File: config.mk
export PLATFORM = ihp-sg13g2
export DESIGN_NAME = rr_arbiter4_flat
export DESIGN_NICKNAME = d
export VERILOG_FILES = /design/src/rtl/rr_arbiter4_if.sv /design/src/rtl/rr_arbiter4.sv /design/src/flat_wrapper.sv
export SDC_FILE = /design/constraint.sdc
export NUM_CORES = 1
export LEC_CHECK = 0
export BUFFER_PORTS_ARGS = -buffer_cell sg13g2_buf_2
export CAP_MARGIN = 0
export CORE_AREA = 17 17 80 83
export CTS_BUF_LIST = sg13g2_buf_8
export DETAILED_ROUTE_END_ITERATION = 8
export DIE_AREA = 0 0 97 100
export PLACE_DENSITY = 0.42
export RECOVER_POWER = 50
export SETUP_SLACK_MARGIN = 0.15
export SLEW_MARGIN = 30
export SYNTH_ARGS = -nofsm -noshare
export SYNTH_HDL_FRONTEND = slang
export SYNTH_SLANG_ARGS = --single-unit
File: constraint.sdc
create_clock -name clk -period 1.86 [get_ports clk]
set_clock_uncertainty 0.05 [all_clocks]
set_input_delay 0.372 -clock clk [delete_from_list [all_inputs] [get_ports clk]]
set_output_delay 0.372 -clock clk [all_outputs]
set_load 0.01 [all_outputs]
File: src/rtl/rr_arbiter4_if.sv
// ============================================================================
// rr_arbiter4_if : request/grant bundle shared by rr_arbiter4 and its requesters
// Rev 1.0
// ============================================================================
`timescale 1ns/1ps
`default_nettype none

interface rr_arbiter4_if;
   logic [3:0] req;
   logic       done;
   logic [3:0] gnt;
   logic [1:0] gnt_id;
   logic       busy;
   logic       timeout;

   modport master (
      output req,
      output done,
      input  gnt,
      input  gnt_id,
      input  busy,
      input  timeout
   );

   modport slave (
      input  req,
      input  done,
      output gnt,
      output gnt_id,
      output busy,
      output timeout
   );
endinterface

`default_nettype wire

File: src/rtl/rr_arbiter4.sv
// ============================================================================
// rr_arbiter4 : four-requester round-robin arbiter, watchdog under ARB_TIMEOUT_EN
// Rev 1.0
// ============================================================================
`timescale 1ns/1ps
`default_nettype none

module rr_arbiter4 #(
   parameter int MAX_HOLD = 8
) (
   input  wire logic    clk,
   input  wire logic    rst_n,
   rr_arbiter4_if.slave bus
);

   typedef enum logic [0:0] {
      S_IDLE  = 1'b0,
      S_GRANT = 1'b1
   } state_t;

   state_t     state_q, state_d;
   logic [1:0] ptr_q, ptr_d;
   logic [1:0] gnt_id_q, gnt_id_d;
   logic [3:0] gnt_q, gnt_d;
   logic       busy_q, busy_d;
   logic       timeout_q, timeout_d;

   logic [1:0] w_win;
   logic       w_any_req;
   logic       w_release;
   logic       w_hold_exp;

   // Lowest rotated offset from ptr wins, so scan offsets high-to-low and let the last hit stand.
   always_comb begin
      w_win = ptr_q;
      for (int k = 3; k >= 0; k--) begin
         if (bus.req[ptr_q + 2'(k)]) begin
            w_win = ptr_q + 2'(k);
         end
      end
   end

   assign w_any_req = |bus.req;
   assign w_release = bus.done | ~bus.req[gnt_id_q];

`ifdef ARB_TIMEOUT_EN
   localparam int              CNT_W     = $clog2(MAX_HOLD);
   localparam logic [CNT_W-1:0] HOLD_LAST = CNT_W'(MAX_HOLD - 1);

   logic [CNT_W-1:0] hold_q, hold_d;

   always_comb begin
      hold_d = '0;
      if (state_q == S_GRANT) begin
         hold_d = hold_q + CNT_W'(1);
      end
   end

   always_ff @(posedge clk or negedge rst_n) begin
      if (!rst_n) begin
         hold_q <= '0;
      end else begin
         hold_q <= hold_d;
      end
   end

   assign w_hold_exp = (hold_q == HOLD_LAST);
`else
   logic w_unused_hold;

   assign w_unused_hold = (MAX_HOLD > 0);
   assign w_hold_exp    = 1'b0;
`endif

   always_comb begin
      state_d   = state_q;
      ptr_d     = ptr_q;
      gnt_id_d  = gnt_id_q;
      gnt_d     = gnt_q;
      busy_d    = busy_q;
      timeout_d = 1'b0;

      case (state_q)
         S_IDLE: begin
            if (w_any_req) begin
               gnt_id_d = w_win;
               gnt_d    = 4'b0001 << w_win;
               busy_d   = 1'b1;
               state_d  = S_GRANT;
            end
         end
         S_GRANT: begin
            if (w_release || w_hold_exp) begin
               // A normal release takes precedence, so a coincident watchdog expiry stays silent.
               timeout_d = w_hold_exp & ~w_release;
               gnt_d     = 4'b0000;
               busy_d    = 1'b0;
               ptr_d     = gnt_id_q + 2'd1;
               state_d   = S_IDLE;
            end
         end
         default: begin
            state_d = S_IDLE;
            gnt_d   = 4'b0000;
            busy_d  = 1'b0;
         end
      endcase
   end

   always_ff @(posedge clk or negedge rst_n) begin
      if (!rst_n) begin
         state_q   <= S_IDLE;
         ptr_q     <= 2'b00;
         gnt_id_q  <= 2'b00;
         gnt_q     <= 4'b0000;
         busy_q    <= 1'b0;
         timeout_q <= 1'b0;
      end else begin
         state_q   <= state_d;
         ptr_q     <= ptr_d;
         gnt_id_q  <= gnt_id_d;
         gnt_q     <= gnt_d;
         busy_q    <= busy_d;
         timeout_q <= timeout_d;
      end
   end

   assign bus.gnt     = gnt_q;
   assign bus.gnt_id  = gnt_id_q;
   assign bus.busy    = busy_q;
   assign bus.timeout = timeout_q;

endmodule

`default_nettype wire

File: src/flat_wrapper.sv
// flat-port wrapper written by rule: the top's interface ports become plain ports
module rr_arbiter4_flat 
#(
   parameter int MAX_HOLD = 8
)
  (clk, rst_n, bus_req, bus_done, bus_gnt, bus_gnt_id, bus_busy, bus_timeout);
  rr_arbiter4_if bus_i ();
  input  wire logic clk;
  input  wire logic rst_n;
  input wire logic [$bits(bus_i.req)-1:0] bus_req;
  input wire logic [$bits(bus_i.done)-1:0] bus_done;
  output wire logic [$bits(bus_i.gnt)-1:0] bus_gnt;
  output wire logic [$bits(bus_i.gnt_id)-1:0] bus_gnt_id;
  output wire logic [$bits(bus_i.busy)-1:0] bus_busy;
  output wire logic [$bits(bus_i.timeout)-1:0] bus_timeout;
  assign bus_i.req = bus_req;
  assign bus_i.done = bus_done;
  assign bus_gnt = bus_i.gnt;
  assign bus_gnt_id = bus_i.gnt_id;
  assign bus_busy = bus_i.busy;
  assign bus_timeout = bus_i.timeout;
  rr_arbiter4 #(.MAX_HOLD(MAX_HOLD)) u_core (.clk(clk), .rst_n(rst_n), .bus(bus_i));
endmodule
# After elaboration in Yosys (flattened, before gate mapping)
# Cells that the tools add are included.
[op_classes]
n_reduce_logical = 4
shift = 1
order_cmp = 5
n_mux = 23
addsub = 4
n_eq_ne = 2
bitwise_logic = 3
[op_table]
columns = ["operator", "count"]
rows = [
  ["$lt A2 B3 Y1 const B", 5],
  ["$bmux W1 S2", 5],
  ["$mux W1", 9],
  ["$mux W2", 4],
  ["$mux W4", 2],
  ["$pmux W4 S2", 1],
  ["$reduce_and A2 Y1", 3],
  ["$add A2 B1 Y2 const B", 2],
  ["$add A2 B2 Y2 const B", 2],
  ["$pmux W1 S2", 2],
  ["$reduce_or A4 Y1", 1],
  ["$shl A1 B2 Y4 const A", 1],
  ["$ne A2 B1 Y1 const B", 1],
  ["$ne A2 B2 Y1 const B", 1],
  ["$not A1 Y1", 2],
  ["$or A1 B1 Y1", 1],
]
[word_totals]
output_inout_bits = 8
register_bits = 10
word_cells = 47
input_bits = 7

# Longest topological paths before layout
# Gate-level depths: netlist (run 1).
[depth]
word_depth = 10
depth_mapped = 5
depth_no_buf = 5

# Worst setup path before layout (run 1)
# No wires, ideal clock.
[synth_timing]
path_type = "input to register"
from = "input bus_req[2]"
to = "register u_core.gnt_q[0], in the netlist u_core.bus.gnt[0]"
arrival_time_ns = 0.863
setup_ns = 0.128
n_path_buf = 0
stages = 5
slack_ns = 0.819
required_ns = 1.682
cell_sequence = "or3_1 > and4_1 > a21o_1 > nand2b_1 > o21ai_1"
[synth_between]
elab_chain_cells = 9
word_cells_on_any_way = 23
classes_between = "2 x eq/ne; 1 x shift; 16 x mux; 2 x bitwise; 2 x reduce/logical"
[synth_lines]
columns = ["element", "line_no", "source"]
rows = [
  ["from (decl)", "flat_wrapper.sv:10", "input wire logic [$bits(bus_i.req)-1:0] bus_req;"],
  ["$bmux W1 S2", "rr_arbiter4.sv:37", "if (bus.req[ptr_q + 2'(k)]) begin"],
  ["$mux W1 (not written as such)", "rr_arbiter4.sv:37", ""],
  ["$mux W2 (4 in a row)", "rr_arbiter4.sv:37", ""],
  ["$shl A1 B2 Y4", "rr_arbiter4.sv:87", "gnt_d = 4'b0001 << w_win;"],
  ["$mux W4", "rr_arbiter4.sv:85", "if (w_any_req) begin"],
  ["$pmux W4 S2", "rr_arbiter4.sv:83", "case (state_q)"],
  ["to (signal assigned)", "rr_arbiter4.sv:122", "gnt_q <= gnt_d;"],
  ["to (decl)", "rr_arbiter4.sv:24", "logic [3:0] gnt_q, gnt_d;"],
]
# Parallel ways exist; a longest one is shown, timed or not. The select of a mux whose other input is x is not followed.
# A chain may end at the register's enable or synchronous reset.

# Worst setup path after layout (run 1)
[layout_timing]
from = "input bus_req[3]"
to = "register u_core.gnt_q[2], in the netlist u_core.bus.gnt[2]"
# Same word-level chain as after synthesis.

==> reports/results.ini, run 1 <==
[detailed_routing]
ant_nets=0
first_pass_iters=2
wl_per_cell_um=24.2
finalWirelength_mm=1.84
vias=431
drt_iter0_drc=20
drcViolationCount=0
via_per_inst=5.67

[logic_synthesis]
yosys_warnings=1
ys.flop_type=dfrbpq_1
synth.avg_cell_area_um2=16.3
synth.distinct_cells=20
yosysSeqAreaShare_pct=50.0
synth_nets=67
syn_area_um2=980
netlist_instances=60
ys_ff_latch=10

[sta]
maxSlewHeadroom_pct=90.1
finalHoldViolCount=0
slew_violations=0
hold_ws_ps=232
finalSetupTns_ps=0
timing.final.crit_share_pct=59.0
fmax_mhz=911
setup_ws_ps=763
period_minus_slack_ps=1100
drv_fanout=0
tightest_slew_ps=249
rsz0062_at_grt=no
finalSetupViolCount=0

[floorplan]
die_h_um=100
io-pin-count=15
placeableCoreArea_um2=3770
row_count=16
die_area_um2=9700
die_w_um=97
taps=0
initial_core_util_pct=26.0

[finish]
final_nets=85
stdcell_count=76
fin_area_um2=1160
layout_common_cells=dfrbpq_1, nand2b_1, buf_2
n_antenna_cell=0
area_growth_pct=18.5
drive_above_1_share_pct=18.4
fin_util_pct=30.8
final_common_cell=dfrbpq_1

[cts]
cts_tree=done
cts_max_path_buffers=2
cts_hold_buffers=0
htree_num_levels=1
cts_buffers=3
cts.repair.resized=0
cts.sinks=10
cts_setup_buffers=0
cts.clk_slew.worst_paths_ps=20
cts_root_buf=buf_8
clock_latency_ps=120

[power]
p_leak_nw=166
p_per_area_nw_per_um2=787
p_total_mw=0.913
ir_worst_vdd_v=0.00761

[global_routing]
antenna_found_initial=0
grt_usage_pct=3.00
grt_pass1_vias=484
grt_pass1_wl_mm=3.09
grt.overflow.total=0
grt_max_degree=8

[critical_path]
worstSetupStartpointType=input pin
cpLargestDelayFamily=simple AND/OR/NAND/NOR gates
rrSetupSlack_ps=820
critPathKind=in -> reg
path_cells=buf_2 > nor4_2 > nor2_1 > nand2_1 > o21ai_1
cp.arrival_ps=1040
worstPathRequired_ps=1800
crit_buf_inv=1
critPathMaxStageDelay_ps=210
cp_slowest_cell=nor2_1
endpoint_kind=flop
cp_max_fo=7

[min_path]
hold_class=reg -> reg

[run_status]
status=complete, no violations

[place]
place_ws_ps=647
port_buffers=13
globalplace.congestion=0.491
dpl_cell_area_um2=1100
dp_hpwl_mm=1.45
dp.cells=73

[job]
drv_cap=0

worst register-to-register path, delay by kind of cell (launching register included):
kind | cells | stage delay [ps]
flops | 1 | 260
mux | 1 | 280
simple gates | 4 | 340
cell families after synthesis:
family / count (synthesis) / share of synthesized area (%)
other cells: 1 / 0.741
simple gates: 28 / 26.7
xor+xnor: 1 / 1.48
mux: 2 / 5.93
flops: 10 / 50.0
buf+inv: 6 / 3.52
compound gates: 12 / 11.7
registers in the layout (all words and copies together) (netlist names):
signal,count
u_core.bus.busy,1
u_core.bus.gnt,4
u_core.bus.gnt_id,2
u_core.ptr_q,2
u_core.state_q,1
synth_stat cells, types with 2 or more instances:
library cell	n	area [um2]
a21oi_1	3	27.2
inv_1	5	27.2
nor2_1	5	36.3
o21ai_1	7	63.5
nand2_1	7	50.8
nand2b_1	9	81.6
dfrbpq_1	10	490
nand3b_1	2	25.4
routing by layer:
layer   routed length, um  GRT usage, %  vias up
Metal1                  -             -      240
Metal2               1030          7.35      191
Metal3                813          4.98        0
Metal4                  0             0        0
Metal5                  0             0        -
where the power goes:
group          switching (mW)  total (mW)  internal, mW
Sequential             0.0588       0.487         0.428
Combinational           0.121       0.257         0.136
Clock                  0.0505       0.169         0.118
Total                   0.230       0.913         0.683
layout make-up:
cell class              instances  area [um2]
multi-input cells              43         448
clock buffers                   3        70.8
inverters                       5        27.2
flip-flops and latches         10         490
repair buffers                 14         118
tie cells                       1        7.26
fillers                       263        2610
worst paths after layout:
check | startpoint | to | cells after the start
max | bus_req[3] | u_core.bus.gnt[2]$_DFFE_PN0P_ | 5
min | u_core.bus.gnt[1]$_DFFE_PN0P_ | u_core.bus.gnt[1]$_DFFE_PN0P_ | 2
max reg2reg | u_core.bus.gnt_id[0]$_DFFE_PN0P_ | u_core.bus.busy$_DFFE_PN0P_ | 5
min reg2reg | u_core.bus.gnt[1]$_DFFE_PN0P_ | u_core.bus.gnt[1]$_DFFE_PN0P_ | 2
max in group asynchronous | rst_n | u_core.bus.gnt[0]$_DFFE_PN0P_ | 2
min in group asynchronous | rst_n | u_core.bus.busy$_DFFE_PN0P_ | 1
No activity file was read; power rests on OpenSTA's default activity.
==> inputs of run 2 (changes only) <==
--- a/config.mk
+++ b/config.mk
@@ -5,13 +5,14 @@
 export SDC_FILE = /design/constraint.sdc
 export NUM_CORES = 1
 export LEC_CHECK = 0
+export ABC_AREA = 1
 export BUFFER_PORTS_ARGS = -buffer_cell sg13g2_buf_2
 export CAP_MARGIN = 0
-export CORE_AREA = 17 17 80 83
+export CORE_MARGIN = 17
+export CORE_UTILIZATION = 31
 export CTS_BUF_LIST = sg13g2_buf_8
 export DETAILED_ROUTE_END_ITERATION = 8
-export DIE_AREA = 0 0 97 100
-export PLACE_DENSITY = 0.42
+export PLACE_DENSITY = 0.5
 export RECOVER_POWER = 50
 export SETUP_SLACK_MARGIN = 0.15
 export SLEW_MARGIN = 30
==> constraint.sdc (replaced) <==
create_clock -name clk -period 0.9 [get_ports clk]
set_clock_uncertainty 0.05 [all_clocks]
set_input_delay 0.18 -clock clk [delete_from_list [all_inputs] [get_ports clk]]
set_output_delay 0.18 -clock clk [all_outputs]
set_load 0.01 [all_outputs]
==> run 2 against run 1 <==
  * Critical path depth grew 6
  * Sequential cell count is the same
  * Wire length rose by 39%
  * Critical path type is now reg -> reg
  * The flow now finishes with violations (negative setup slack)
  * Highest routed layer is now Metal4
  * Via count increased by 65%
  * Clock-buffer cell count stayed put
  * First-iteration DRC count is 130% higher
  * Total power rose to 3.3 times the previous value
==> reports/results.ini, run 2 <==
[detailed_routing]
first_pass_iters=4  ; +2
vias=712  ; +65%
drcViolationCount=0  ; unchanged
wl_per_cell_um=18.2  ; -25%
ant_nets=0  ; unchanged
finalWirelength_mm=2.57  ; +39%
drt_iter0_drc=45  ; +130%
via_per_inst=5.05  ; -11%

[global_routing]
use_metal4_pct=0  ; unchanged
grt_usage_pct=4.32  ; +1.3 points
use_metal3_pct=6.89  ; +1.9 points
top_usage_layer=Metal2
grt_pass1_wl_mm=4.55  ; +47%
antenna_found_initial=0  ; unchanged
grt_max_degree=9  ; +1
grt.overflow.total=0  ; unchanged
grt_util_metal2_pct=10.8  ; +3.5 points
grt_pass1_vias=798  ; +65%

[logic_synthesis]
synth_top_area_share_pct=37.8  ; -12 points
ys_ff_latch=10  ; unchanged
synthTopCellsByArea=dfrbpq_1, nand2_1, nand2_2
yosysSeqAreaShare_pct=37.8  ; -12 points
synth.avg_cell_area_um2=13.2  ; -19%
synth.most_common_cell=nand2_1
yosys_warnings=1  ; unchanged
synth_nets=105  ; +57%
ys_top_cells_by_count=nand2_1, dfrbpq_1, nor2_1
syn_area_um2=1300  ; +32%
netlist_instances=98  ; +63%
ys.flop_type=dfrbpq_1
synth_top_cell_by_area=dfrbpq_1
synth.distinct_cells=22  ; +10%

[cts]
cts.clk_slew.worst_paths_ps=30  ; about the same
cts_max_path_buffers=2  ; unchanged
cts_buffers=3  ; unchanged
cts_hold_buffers=0  ; unchanged
htree_num_levels=1  ; unchanged
cts_root_buf=buf_8
cts.sinks=10  ; unchanged
clock_latency_ps=120  ; about the same
cts_tree=done

[critical_path]
worstSetupStartpointType=flop
endpoint_kind=flop
cp.arrival_ps=1030  ; about the same
critPathKind=reg -> reg
cp_max_fo=4  ; -3
worstPathRequired_ps=840  ; -960 ps

[power]
p_per_area_nw_per_um2=1690  ; +120%
p_leak_nw=140  ; -16%
p_total_mw=3.06  ; +230%
ir_worst_vdd_v=0.00724  ; -4.8%

[finish]
largest_register_ffs=4  ; unchanged
drive_above_1_share_pct=44.7  ; +26 points
final_nets=149  ; +75%
stdcell_count=141  ; +86%
final_common_cell=buf_1
n_antenna_cell=0  ; unchanged
fin_util_pct=46.5  ; +16 points
fin_area_um2=1810  ; +56%
layout_common_cells=buf_1, nand2_2, nand2_1
area_growth_pct=39.3

[sta]
tightest_slew_ps=227  ; -21.9 ps
hold_ws_ps=243  ; +10.9 ps
timing.final.crit_share_pct=122
slew_violations=0  ; unchanged
drv_fanout=0  ; unchanged
period_minus_slack_ps=1100
fmax_mhz=913
rsz0062_at_grt=yes
finalSetupViolCount=10  ; +10
maxSlewHeadroom_pct=90.9  ; +0.87 points
setup_ws_ps=-195  ; -958 ps
finalSetupTns_ps=-1130  ; -1130 ps
finalHoldViolCount=0  ; unchanged

[floorplan]
taps=0  ; unchanged
initial_core_util_pct=33.3  ; +7.4 points
placeableCoreArea_um2=3890  ; +3.1%
die_area_um2=9740  ; +0.41%
io-pin-count=15  ; unchanged
row_count=16  ; unchanged
die_h_um=98.7  ; -1.3%
die_w_um=98.7  ; +1.7%

[place]
port_buffers=13  ; unchanged
place_ws_ps=-221  ; -868 ps
globalplace.congestion=0.464  ; -5.7%
dp_hpwl_mm=1.90  ; +31%
dp.cells=126  ; +73%
dpl_cell_area_um2=1510  ; +38%

[run_status]
status=complete, but fails checks
violations=negative setup slack

[job]
drv_cap=0  ; unchanged

[min_path]
hold_class=reg -> reg

[run 2: cell type report]
| type | count | area (um2) |
|---|---|---|
| flip-flops and latches | 10 | 497 |
| tie cells | 1 | 7.26 |
| clock buffers | 3 | 70.8 |
| fillers | 252 | 2080 |
| inverters | 7 | 52.6 |
| multi-input cells | 77 | 789 |
| repair buffers | 42 | 385 |
| clock inverters | 1 | 5.44 |
[run 2: path summary, 6_finish.rpt]
kind	startpoint	end	slack (ps)	cells past startpoint
max	u_core.ptr_q[0]$_DFFE_PN0P_	u_core.bus.gnt_id[0]$_DFFE_PN0P_	-200	11
min	u_core.bus.gnt[3]$_DFFE_PN0P_	u_core.bus.gnt[3]$_DFFE_PN0P_	240	2
max reg2reg	u_core.ptr_q[0]$_DFFE_PN0P_	u_core.bus.gnt_id[0]$_DFFE_PN0P_	-200	11
min reg2reg	u_core.bus.gnt[3]$_DFFE_PN0P_	u_core.bus.gnt[3]$_DFFE_PN0P_	240	2
max in group asynchronous	rst_n	u_core.bus.gnt[2]$_DFFE_PN0P_	300	2
min in group asynchronous	rst_n	u_core.bus.gnt[0]$_DFFE_PN0P_	360	1
[run 2: repair_timing]
action                     4_1_cts  5_1_grt
resized for setup               23        5
pin swaps                        9        4
setup endpoints to repair       11       11
setup buffers                    9        2
[run 2: power by group]
part	internal [mW]	total [mW]	switching (mW)
clock	0.248	0.359	0.110
sequential	0.872	0.973	0.101
combinational	0.775	1.72	0.949
total	1.90	3.06	1.16
[run 2: routing by layer]
metal	routed length [um]	up-vias
Metal2	1440	300
Metal1	-	408
Metal5	0	-
Metal4	5	0
Metal3	1120	4
[run 2: cells by family after synthesis]
kind of cell	Yosys count	share of synthesized area [%]
AO/OA/AOI/OAI	14	10.9
XOR/XNOR	3	3.36
buffers and inverters	10	9.79
flip-flops	10	37.8
other	1	0.559
AND/OR/NAND/NOR	60	37.6
[run 2: critical path: stages, from the launching register on]
cell and delay (ps):
dfrbpq_2 210, buf_1 90, nand2_2 80, nand2_2 50
nand2_2 70, nand2_2 50, nand2_2 50, nand2_2 60
nand2_2 60, nand2_2 40, nand2_2 70, o21ai_1 100
